[config.mk]
export PLATFORM = ihp-sg13g2
export DESIGN_NAME = keyboard_receiver
export DESIGN_NICKNAME = d
export VERILOG_FILES = /design/src/rtl/keyboard_receiver.sv
export SDC_FILE = /design/constraint.sdc
export NUM_CORES = 1
export LEC_CHECK = 0
export ABC_AREA = 1
export BUFFER_PORTS_ARGS = -buffer_cell sg13g2_buf_2
export CAP_MARGIN = 20
export CORE_ASPECT_RATIO = 0.75
export CORE_MARGIN = 22
export CORE_UTILIZATION = 38
export DETAILED_ROUTE_END_ITERATION = 7
export HOLD_SLACK_MARGIN = 0.03
export PLACE_DENSITY_LB_ADDON = 0.1
export REMOVE_ABC_BUFFERS = 1
export SYNTH_ARGS = -nofsm -noshare
export SYNTH_HDL_FRONTEND = slang
export SYNTH_SLANG_ARGS = --single-unit
export TNS_END_PERCENT = 10
[constraint.sdc]
create_clock -name Clk -period 1.26 [get_ports Clk]
set_input_delay 0 -clock Clk [delete_from_list [all_inputs] [get_ports Clk]]
set_output_delay 0 -clock Clk [all_outputs]
set_load 0.05 [all_outputs]
[src/rtl/keyboard_receiver.sv]
// PS/2 keyboard receiver: synchronizes the raw PS/2 bus, decodes 11-bit frames
// with odd parity and queues scan codes in a small FIFO for a KBSR/KBDR pair.
module keyboard_receiver #(
  parameter int unsigned TIMEOUT_CYCLES = 50000,
  parameter int unsigned DEPTH          = 4
) (
  input  logic        Clk,
  input  logic        Reset_N,
  input  logic        PS2_CLK,
  input  logic        PS2_DAT,
  input  logic        Read,
  output logic [15:0] Data_FromKeyboard,
  output logic        Ready,
  output logic        Overflow,
  output logic        Error
);

  localparam int unsigned PTR_W = (DEPTH > 1) ? $clog2(DEPTH) : 1;
  localparam int unsigned CNT_W = $clog2(DEPTH + 1);
  localparam int unsigned TMO_W = $clog2(TIMEOUT_CYCLES + 1);

  typedef enum logic [1:0] {IDLE, DATA, PARITY, STOP} state_e;

  state_e             state_q, state_d;
  logic [2:0]         bit_cnt_q, bit_cnt_d;
  logic [7:0]         shift_q, shift_d;
  logic               par_ok_q, par_ok_d;
  logic [TMO_W-1:0]   tmo_q, tmo_d;
  logic [PTR_W-1:0]   wr_ptr_q, wr_ptr_d;
  logic [PTR_W-1:0]   rd_ptr_q, rd_ptr_d;
  logic [CNT_W-1:0]   count_q, count_d;
  logic [7:0]         mem_q [DEPTH];
  logic [7:0]         mem_d [DEPTH];
  logic               overflow_q, overflow_d;
  logic               error_q, error_d;

  logic clk_meta_q, clk_meta_d;
  logic clk_sync_q, clk_sync_d;
  logic clk_prev_q, clk_prev_d;
  logic dat_meta_q, dat_meta_d;
  logic dat_sync_q, dat_sync_d;

  logic fall;
  logic dat;
  logic push_req;
  logic error_set;
  logic full;
  logic empty;
  logic pop;
  logic push_ok;
  logic ovf_set;

  // Next-state logic: synchronizers, frame FSM, timeout, FIFO and sticky flags
  always_comb begin
    clk_meta_d = PS2_CLK;
    clk_sync_d = clk_meta_q;
    clk_prev_d = clk_sync_q;
    dat_meta_d = PS2_DAT;
    dat_sync_d = dat_meta_q;

    state_d   = state_q;
    bit_cnt_d = bit_cnt_q;
    shift_d   = shift_q;
    par_ok_d  = par_ok_q;
    tmo_d     = tmo_q;
    wr_ptr_d  = wr_ptr_q;
    rd_ptr_d  = rd_ptr_q;
    mem_d     = mem_q;
    push_req  = 1'b0;
    error_set = 1'b0;

    fall = ~clk_sync_q & clk_prev_q;
    dat  = dat_sync_q;

    case (state_q)
      IDLE: begin
        if (fall && !dat) begin
          state_d   = DATA;
          bit_cnt_d = 3'd0;
        end
      end
      DATA: begin
        if (fall) begin
          shift_d = {dat, shift_q[7:1]};
          if (bit_cnt_q == 3'd7) begin
            state_d = PARITY;
          end else begin
            bit_cnt_d = bit_cnt_q + 3'd1;
          end
        end
      end
      PARITY: begin
        if (fall) begin
          par_ok_d = ^{shift_q, dat};
          state_d  = STOP;
        end
      end
      STOP: begin
        if (fall) begin
          if (dat && par_ok_q) begin
            push_req = 1'b1;
          end else begin
            error_set = 1'b1;
          end
          state_d = IDLE;
        end
      end
      default: state_d = IDLE;
    endcase

    // A stalled keyboard drops the partial frame without flagging an error
    if (state_q == IDLE || fall) begin
      tmo_d = '0;
    end else if (tmo_q == TMO_W'(TIMEOUT_CYCLES - 1)) begin
      tmo_d   = '0;
      state_d = IDLE;
    end else begin
      tmo_d = tmo_q + TMO_W'(1);
    end

    full    = (count_q == CNT_W'(DEPTH));
    empty   = (count_q == '0);
    pop     = Read & ~empty;
    push_ok = push_req & (~full | pop);
    ovf_set = push_req & full & ~pop;

    if (push_ok) begin
      mem_d[wr_ptr_q] = shift_q;
      wr_ptr_d        = wr_ptr_q + PTR_W'(1);
    end
    if (pop) begin
      rd_ptr_d = rd_ptr_q + PTR_W'(1);
    end
    count_d = count_q + CNT_W'(push_ok) - CNT_W'(pop);

    // Set wins over the Read clear on the same edge
    overflow_d = ovf_set | (overflow_q & ~Read);
    error_d    = error_set | (error_q & ~Read);
  end

  always_ff @(posedge Clk or negedge Reset_N) begin
    if (!Reset_N) begin
      clk_meta_q <= 1'b1;
      clk_sync_q <= 1'b1;
      clk_prev_q <= 1'b1;
      dat_meta_q <= 1'b1;
      dat_sync_q <= 1'b1;
      state_q    <= IDLE;
      bit_cnt_q  <= 3'd0;
      shift_q    <= 8'h00;
      par_ok_q   <= 1'b0;
      tmo_q      <= '0;
      wr_ptr_q   <= '0;
      rd_ptr_q   <= '0;
      count_q    <= '0;
      overflow_q <= 1'b0;
      error_q    <= 1'b0;
      for (int i = 0; i < DEPTH; i++) begin
        mem_q[i] <= 8'h00;
      end
    end else begin
      clk_meta_q <= clk_meta_d;
      clk_sync_q <= clk_sync_d;
      clk_prev_q <= clk_prev_d;
      dat_meta_q <= dat_meta_d;
      dat_sync_q <= dat_sync_d;
      state_q    <= state_d;
      bit_cnt_q  <= bit_cnt_d;
      shift_q    <= shift_d;
      par_ok_q   <= par_ok_d;
      tmo_q      <= tmo_d;
      wr_ptr_q   <= wr_ptr_d;
      rd_ptr_q   <= rd_ptr_d;
      count_q    <= count_d;
      overflow_q <= overflow_d;
      error_q    <= error_d;
      mem_q      <= mem_d;
    end
  end

  assign Ready             = (count_q != '0);
  assign Data_FromKeyboard = Ready ? {8'h00, mem_q[rd_ptr_q]} : 16'h0000;
  assign Overflow          = overflow_q;
  assign Error             = error_q;

endmodule

==> flow_summary.json, run 1 <==
{
  "outcome": "finished with violations",
  "violations": "max-fanout violations, negative setup slack",
  "drive_above_1_share_pct": 16.4,
  "reg2reg_setup_slack_ns": -0.07,
  "design.die.area_sq_um": 30500,
  "num_io_pins": 24,
  "post_drt_wl_per_cell_um": 22.3,
  "yosysUniqueCellTypes": 27,
  "metal4_length_um": 19,
  "synth_sequential_area_ratio_pct": 57.8,
  "slew_violations": 0,
  "intPower_mw": 6.32,
  "worst-endpoint-required_ns": 1.43,
  "yosys_warnings": 1,
  "start_util_pct": 39.2,
  "most_used_cells_in_the_layout_excluding_fill_and_tap_cells": "dfrbpq_1, inv_1, nand2_1",
  "detailroute.via_count": 2775,
  "setup_viol": 4,
  "max-vdd-ir-drop_uv": 58700,
  "postSynthRegisterBits": 76,
  "clock_period_minus_final_worst_setup_slack_ns": 1.33,
  "switchingPower_mw": 2.18,
  "post-route-worst-setup-slack_ns": -0.0654,
  "seq_power_share_pct": 45.8,
  "grt_max_degree": 17,
  "post_synth.cell_area_avg_sq_um": 16.2,
  "areaGrowthSynthToFinish_pct": 24.8,
  "dp_hpwl_um": 7770,
  "crit_arrival_ns": 1.50,
  "detail_route.drc_violations": 0,
  "clockBufferDepth": 2,
  "site_rows": 29,
  "gp_congestion": 0.486,
  "detailed_route_iter0_violations": 70,
  "synthFlopType": "dfrbpq_1",
  "route.final.wire_length_um": 10800,
  "rsz0062_at_grt": "yes",
  "root_buffer": "buf_8",
  "die_h_um": 157,
  "place_worst_setup_slack_ns": -0.0366,
  "route.layer.metal2.wl_um": 5310,
  "post-layout-total-power_mw": 8.50,
  "routed-wl-metal3_um": 5450,
  "port-buffer-count": 15,
  "timing.final.hold_violations": 0,
  "timing.clock.skew_ns": 0.00549,
  "antenna-diode-count": 0,
  "grt_overflow_total": 0,
  "core_region_area_sq_um": 16400,
  "critical_path.startpoint_type": "register",
  "sw_frac_of_total_pct": 25.7,
  "clock_sinks": 76,
  "timing.max_cap.violations": 0,
  "first_pass_grt_wire_length_um": 17500,
  "n_tap_cell": 0,
  "ant_nets": 0,
  "total_leakage_power_nw": 575,
  "detailedRoute.firstPassIterationCount": 4,
  "mostFrequentLayoutCell": "dfrbpq_1",
  "final_min_period_over_clock_period_pct": 105,
  "total_placed_cells_including_tap_cells": 448,
  "power_frac_comb_pct": 22.3,
  "globalRouteTotalUtil_pct": 5.09,
  "timing.setup.critical_path_class": "register to register",
  "cts_tree": "built",
  "htreeDepth": 4,
  "clkSlewWorstSetupHoldPaths_ns": 0.03,
  "die_width_um": 194,
  "post_drt_via_cell_ratio": 5.75,
  "grt_antenna_before_repair": 0,
  "worstSkewPairLatency_ns": 0.29,
  "fanout_violations": 1,
  "fmax_mhz": 754,
  "cts_made_buffers": 17,
  "final_core_utilization_pct": 48.9,
  "timing_worst_slew_pin_value_ns": 0.285,
  "critPathCaptureType": "register",
  "grt_pass1_vias": 2971,
  "synth_area_sq_um": 6440,
  "layout.cells.non_filler": 483,
  "p_clk_share_pct": 31.8,
  "nets": 486,
  "worstHoldPathType": "input pin to register",
  "worst_slew_margin_rel_pct": 88.6,
  "pwr_density_cell_nw_per_um2": 1060,
  "crit_path_max_fanout": 4,
  "post_synth_inst_count": 397
}
critical path, cell delays in order (launching register included):
cell,delay (ns)
dfrbpq_2,0.19
nand2_2,0.07
nor3_2,0.10
nand4_1,0.16
nor3_2,0.11
nand4_1,0.20
nor3_2,0.17
nand2_2,0.08
nand2b_2,0.03
nor2b_2,0.09
repair_timing:
action	4_1_cts	5_1_grt
pin swaps	1	8
endpoints found under the hold margin	8	0
endpoints found under the setup margin	2	42
hold buffers	4	0
setup buffers	0	10
resized for setup	3	29
final cells by class:
class | count | area, sq um
fill | 952 | 8380
sequential | 76 | 3730
multi-input combinational | 245 | 2300
timing repair buffer | 81 | 887
clock buffer | 17 | 749
inverter | 52 | 288
tie | 8 | 58.1
clock inverter | 4 | 21.8
per-layer routing:
metal	global-route usage (%)	vias up	part of all wire, %
Metal5	0	-	0
Metal3	9.31	4	51
Metal4	0	0	0.18
Metal1	-	1513	-
Metal2	11.2	1258	49
path summary, 6_finish.rpt:
kind                            start    endpoint  cells past startpoint
max                          tmo_q[0]   tmo_q[15]                      9
min                           PS2_DAT  dat_meta_q                      3
max reg2reg                  tmo_q[0]   tmo_q[15]                      9
min reg2reg                clk_meta_q  clk_prev_d                      0
max in group asynchronous     Reset_N   mem_q[17]                      4
min in group asynchronous     Reset_N  count_q[1]                      2
logic make-up after synthesis:
| kind of cell | synth area share [%] |
|---|---|
| AOI/OAI and AO/OA | 11.4 |
| xor gates and xnor gates | 3.38 |
| buffers and inverters | 7.13 |
| DFF | 57.8 |
| other | 0.113 |
| and+or+nand+nor | 20.2 |
sequential cells by signal, summed over array words and instances (netlist names):
| signal | count |
|---|---|
| Error | 1 |
| Overflow | 1 |
| bit_cnt_q | 3 |
| clk_meta_q | 1 |
| clk_prev_d | 1 |
| clk_prev_q | 1 |
| count_q | 3 |
| dat | 1 |
| dat_meta_q | 1 |
| mem_q | 32 |
| par_ok_q | 1 |
| rd_ptr_q | 2 |
| shift_q | 8 |
| state_q | 2 |
| tmo_q | 16 |
| wr_ptr_q | 2 |
cells in the mapped netlist (2+ instances only):
cell / n / area (sq um)
nand2_2: 2 / 21.8
nor4_1: 2 / 21.8
buf_2: 5 / 45.4
nand3_1: 17 / 154
nand2b_1: 17 / 154
a22oi_1: 3 / 32.5
nand2_1: 54 / 392
nand4_1: 5 / 54.4
a21oi_1: 23 / 209
buf_1: 18 / 131
nor2_1: 25 / 181
inv_1: 52 / 283
xnor2_1: 13 / 189
nor2b_1: 2 / 18.1
xor2_1: 2 / 29.0
dfrbpq_1: 76 / 3720
a21o_1: 3 / 38.1
nor3_2: 4 / 65.3
o21ai_1: 50 / 454
nor3_1: 17 / 154
metrics by stage:
| stage | hold WS, ns | cell area (sq um) | setup TNS [ns] |
|---|---|---|---|
| 6_report | 0.173 | 8040 | -0.186 |
| 5_1_grt | 0.146 | 8040 | -1.83 |
| 4_1_cts | 0.154 | 7790 | -0.0214 |
| 3_5_place_dp | 0.112 | 6950 | -0.0532 |
| 3_3_place_gp | 0.111 | 6950 | 0 |
| 2_1_floorplan | 0.0508 | 6310 | -3.42 |
power groups by stage:
stage                     clock network [mW]  logic [mW]  registers [mW]
final                                   2.71        1.90            3.89
after global placement                     0        1.82            3.91
after global routing                    2.86        2.13            3.92
after floorplan                            0        1.23            3.90
after CTS                               2.76        1.84            3.89
after detailed placement                   0        1.82            3.91
(Power assumes the default switching activity.)
==> run 2: changes to the inputs <==
Settings changed: CORE_ASPECT_RATIO 0.75 to 0.7, SKIP_CTS_REPAIR_TIMING set to 1, TNS_END_PERCENT 10 to 20.
==> run 2 against run 1 <==
The run still ends with max-fanout violations, negative setup slack unresolved. Combinational power shrank 3%. Global-route usage down 0.051 points. Sequential power about the same. Sequential cell count unchanged. Design area is 0.84% lower. Clock power is essentially flat. Wire length is 0.53% higher. Non-clock buffer count fell by 2. Largest cell class unchanged.
==> flow_summary.json, run 2 (same netlist as run 1, synthesis figures left out) <==
{
  "detailed_place.area_sq_um": 6880,
  "crit_path_max_fanout": 4,
  "fin_setup_tns_ns": -0.0513,
  "post-layout-total-power_mw": 8.42,
  "reg2reg_setup_slack_ns": -0.03,
  "critical_path.startpoint_type": "register",
  "most_used_cells_in_the_layout_excluding_fill_and_tap_cells": "dfrbpq_1, inv_1, o21ai_1",
  "port-buffer-count": 15,
  "clkSlewWorstSetupHoldPaths_ns": 0.03,
  "fin_hold_ws_ns": 0.171,
  "antenna-diode-count": 0,
  "hold_path.startpoint": "PS2_CLK",
  "mostFrequentLayoutCell": "dfrbpq_1",
  "gp_congestion": 0.469,
  "rsz0062_at_grt": "yes",
  "die_width_um": 200,
  "worstSkewPairLatency_ns": 0.29,
  "timing.setup.critical_path_class": "register to register",
  "setup_viol": 6,
  "route.final.wire_length_um": 10800,
  "fmax_mhz": 774,
  "place_worst_setup_slack_ns": -0.0259,
  "pwr_density_cell_nw_per_um2": 1060,
  "root_buffer": "buf_8",
  "crit_arrival_ns": 1.47,
  "max-vdd-ir-drop_uv": 16400,
  "route.layer.metal2.wl_um": 5210,
  "htreeDepth": 4,
  "grt_antenna_before_repair": 0,
  "cts_made_buffers": 17,
  "critical_path.endpoint": "tmo_q[15]",
  "total_leakage_power_nw": 578,
  "core_region_area_sq_um": 16400,
  "clockBufferDepth": 2,
  "clock_sinks": 76,
  "final_core_utilization_pct": 48.6,
  "routed-wl-metal3_um": 5580,
  "outcome": "finished with violations",
  "drive_above_1_share_pct": 17.0,
  "grt_max_degree": 17,
  "violations": "max-fanout violations, negative setup slack",
  "worst_slew_margin_rel_pct": 89.8,
  "clock_period_minus_final_worst_setup_slack_ns": 1.29,
  "switchingPower_mw": 2.16,
  "detail_route.drc_violations": 0,
  "detailedRoute.firstPassIterationCount": 4,
  "layout.cells.non_filler": 481,
  "globalRouteTotalUtil_pct": 5.04,
  "timing_worst_slew_pin_value_ns": 0.257,
  "detailed_route_iter0_violations": 93,
  "cts_tree": "built",
  "die_h_um": 153,
  "dp_hpwl_um": 8040,
  "grt_overflow_total": 0,
  "detailroute.via_count": 2789,
  "total_placed_cells_including_tap_cells": 449,
  "r2r_end": "tmo_q[15]",
  "areaGrowthSynthToFinish_pct": 23.8,
  "largest_register": "mem_q",
  "slew_violations": 0,
  "largest_registers": "mem_q (32), tmo_q (16), shift_q (8)",
  "site_rows": 28,
  "intPower_mw": 6.26,
  "post_drt_wl_per_cell_um": 22.5,
  "first_pass_grt_wire_length_um": 17500,
  "worst-endpoint-required_ns": 1.44,
  "number_of_flip_flops_under_the_largest_register_name": 32,
  "final_min_period_over_clock_period_pct": 103,
  "design.die.area_sq_um": 30500,
  "crit-reg2reg-launch": "tmo_q[0]",
  "post_drt_via_cell_ratio": 5.80,
  "start_util_pct": 39.2,
  "reg2reg_depth": 9,
  "ant_nets": 0,
  "timing.max_cap.violations": 0,
  "seq_power_share_pct": 46.3,
  "fanout_violations": 1,
  "metal4_length_um": 44,
  "post-route-worst-setup-slack_ns": -0.0326,
  "sw_frac_of_total_pct": 25.6,
  "num_io_pins": 24,
  "timing.clock.skew_ns": 0.00539,
  "critPathCaptureType": "register",
  "p_clk_share_pct": 31.9,
  "startpoint": "tmo_q[0]",
  "nets": 484,
  "power_frac_comb_pct": 21.8,
  "finish.instance_area_sq_um": 7970,
  "worstHoldPathType": "input pin to register",
  "n_tap_cell": 0,
  "timing.final.hold_violations": 0,
  "grt_pass1_vias": 3008
}
[run 2: changes by cell type in the layout (fill, tap and decap cells not counted), sizes merged]
cell  previous run  this run
buf             94        92
[run 2: power by group through the flow]
stage          Combinational (mW)  Clock, mW  Sequential, mW
5_1_grt                      2.07       2.83            3.92
3_5_place_dp                 1.82          0            3.91
2_1_floorplan                1.23          0            3.90
6_report                     1.84       2.69            3.90
3_3_place_gp                 1.83          0            3.91
4_1_cts                      1.84       2.72            3.89
[run 2: layout make-up]
type | instances | area (sq um)
clock buffer | 17 | 749
clock inverter | 4 | 21.8
inverter | 52 | 292
sequential | 76 | 3730
fill | 956 | 8440
tie | 8 | 58.1
multi-input combinational | 245 | 2280
timing repair buffer | 79 | 835
[run 2: worst min-delay path by stage]
stage            endpoint  slack (ns)  cells after the start
6_report       clk_meta_q        0.17                      3
5_1_grt        dat_meta_q        0.15                      3
4_1_cts        clk_meta_q       -0.20                      2
3_5_place_dp   clk_meta_q        0.11                      2
3_3_place_gp   dat_meta_q        0.11                      2
2_1_floorplan  clk_meta_q        0.05                      1
[run 2: per-layer routing]
metal,global-route usage [%],part of all wire [%],vias to the layer above
Metal5,0,0,-
Metal1,-,-,1498
Metal2,10.7,48,1277
Metal4,0,0.41,0
Metal3,9.56,51,14
[run 2: critical path, stage by stage (launching register included)]
cell	delay (ns)
dfrbpq_2	0.19
nand2_2	0.07
nor3_2	0.09
nand4_1	0.15
nor3_2	0.11
nand4_1	0.17
nor3_2	0.19
nand3_1	0.14
nand2_2	0.05
nor2b_2	0.03
==> run 3: changes to the inputs <==
Settings changed: CTS_BUF_LIST set to sg13g2_buf_8.
==> run 3 against run 2 <==
The run still ends with max-fanout violations, negative setup slack unresolved. Sequential power about the same. Design area is 4.8% lower. Count of clock-buffer cells in the layout did not move. Clock skew is 0.0012 ns lower. Sequential share of layout area is 2.3 points higher. Die area unchanged. Maximum frequency grew 1.4%. Power is 13% lower. Non-clock buffer count is 1 lower. Critical path depth unchanged. Critical endpoint unchanged. Sequential cell count unchanged.
==> flow_summary.json, run 3 (same netlist as run 1, synthesis figures left out) <==
{
  "grt_pass1_vias": 3003,
  "metal4_length_um": 86,
  "topRoutingLayerUsed": "Metal4",
  "final_min_period_over_clock_period_pct": 101,
  "root_buffer": "buf_8",
  "clock_sinks": 76,
  "die_h_um": 153,
  "post_drt_via_cell_ratio": 5.78,
  "n_tap_cell": 0,
  "crit_arrival_ns": 1.39,
  "globalRouteTotalUtil_pct": 4.99,
  "routed-wl-metal3_um": 5580,
  "total_placed_cells_including_tap_cells": 449,
  "ant_nets": 0,
  "fanout_violations": 1,
  "clock_period_minus_final_worst_setup_slack_ns": 1.27,
  "post-route-worst-setup-slack_ns": -0.0148,
  "post-layout-total-power_mw": 7.33,
  "antenna-diode-count": 0,
  "outcome": "finished with violations",
  "cts_made_buffers": 17,
  "layout.cells.non_filler": 480,
  "fin_setup_tns_ns": -0.0148,
  "site_rows": 28,
  "crit_path_max_fanout": 4,
  "areaGrowthSynthToFinish_pct": 17.8,
  "num_io_pins": 24,
  "final_core_utilization_pct": 46.2,
  "critPathCaptureType": "register",
  "clockBufferDepth": 2,
  "design.die.area_sq_um": 30500,
  "start_util_pct": 39.2,
  "nets": 483,
  "timing.final.hold_violations": 0,
  "worstSkewPairLatency_ns": 0.23,
  "timing.setup.critical_path_class": "register to register",
  "detailedRoute.firstPassIterationCount": 4,
  "worstHoldPathType": "register to register",
  "setup_viol": 1,
  "violations": "max-fanout violations, negative setup slack",
  "port-buffer-count": 15,
  "slew_violations": 0,
  "grt_overflow_total": 0,
  "detailed_route_iter0_violations": 99,
  "grt_antenna_before_repair": 0,
  "fmax_mhz": 784,
  "critical_path.startpoint_type": "register",
  "rsz0062_at_grt": "yes",
  "pwr_density_cell_nw_per_um2": 966,
  "core_region_area_sq_um": 16400,
  "largest_register": "mem_q",
  "detailroute.via_count": 2773,
  "htreeDepth": 4,
  "drive_above_1_share_pct": 15.6,
  "timing.max_cap.violations": 0,
  "max-vdd-ir-drop_uv": 7530,
  "number_of_flip_flops_under_the_largest_register_name": 32,
  "place_worst_setup_slack_ns": -0.0259,
  "route.layer.metal2.wl_um": 5110,
  "post_drt_wl_per_cell_um": 22.4,
  "die_width_um": 200,
  "total_leakage_power_nw": 588,
  "clkSlewWorstSetupHoldPaths_ns": 0.03,
  "grt_max_degree": 17,
  "timing.clock.skew_ns": 0.00417,
  "first_pass_grt_wire_length_um": 17400,
  "worst-endpoint-required_ns": 1.37,
  "largest_registers": "mem_q (32), tmo_q (16), shift_q (8)",
  "gp_congestion": 0.469,
  "timing_worst_slew_pin_value_ns": 0.256,
  "detail_route.drc_violations": 0,
  "worst_slew_margin_rel_pct": 89.8,
  "mostFrequentLayoutCell": "dfrbpq_1",
  "dp_hpwl_um": 8040,
  "route.final.wire_length_um": 10800,
  "cts_tree": "built",
  "most_used_cells_in_the_layout_excluding_fill_and_tap_cells": "dfrbpq_1, inv_1, nand2_1"
}
==> run 3: cell types whose count changed in the layout (fill, tap and decap cells not counted), sizes merged <==
cell | previous run | this run
buf | 92 | 91
==> run 3: path summary, 6_finish.rpt <==
| kind | startpoint | cells past startpoint | slack [ns] | endpoint |
|---|---|---|---|---|
| worst max-delay path | tmo_q[0] | 9 | -0.01 | tmo_q[15] |
| worst min-delay path | clk_meta_q | 0 | 0.20 | clk_prev_d |
| worst max register to register | tmo_q[0] | 9 | -0.01 | tmo_q[15] |
| worst min register to register | clk_meta_q | 0 | 0.20 | clk_prev_d |
| max in group asynchronous | Reset_N | 4 | 0.37 | mem_q[6] |
| min in group asynchronous | Reset_N | 2 | 0.40 | mem_q[13] |
==> run 3: area by class of cell <==
type                       instances  area, sq um
clock inverter                     4         21.8
fill                             992         8820
clock buffer                      17          401
multi-input combinational        245         2270
sequential                        76         3730
inverter                          52          288
tie                                8         58.1
timing repair buffer              78          820
==> run 3: critical path, stage by stage (launching register included) <==
cell and delay, ns:
dfrbpq_2 0.19, nand2_2 0.07, nor3_2 0.09, nand4_1 0.15, nor3_2 0.11, nand4_1 0.16
nor3_2 0.19, nand3_1 0.12, nand2_1 0.07, nor2b_2 0.03
==> run 3: stage by stage <==
step	area, sq um	hold WS (ns)
after floorplan	6310	0.0508
final	7590	0.195
after CTS	7300	-0.140
after detailed placement	6880	0.110
after global placement	6880	0.111
after global routing	7590	0.200
==> run 3: routing by layer <==
metal	GRT usage, %	up-vias
Metal3	9.64	6
Metal5	0	-
Metal1	-	1496
Metal2	10.4	1271
Metal4	0	0
==> run 3: where the power goes <==
part,switching [mW],internal (mW),total (mW)
clock network,0.617,0.989,1.61
logic,1.21,0.620,1.83
registers,0.161,3.73,3.89
total,1.99,5.34,7.33
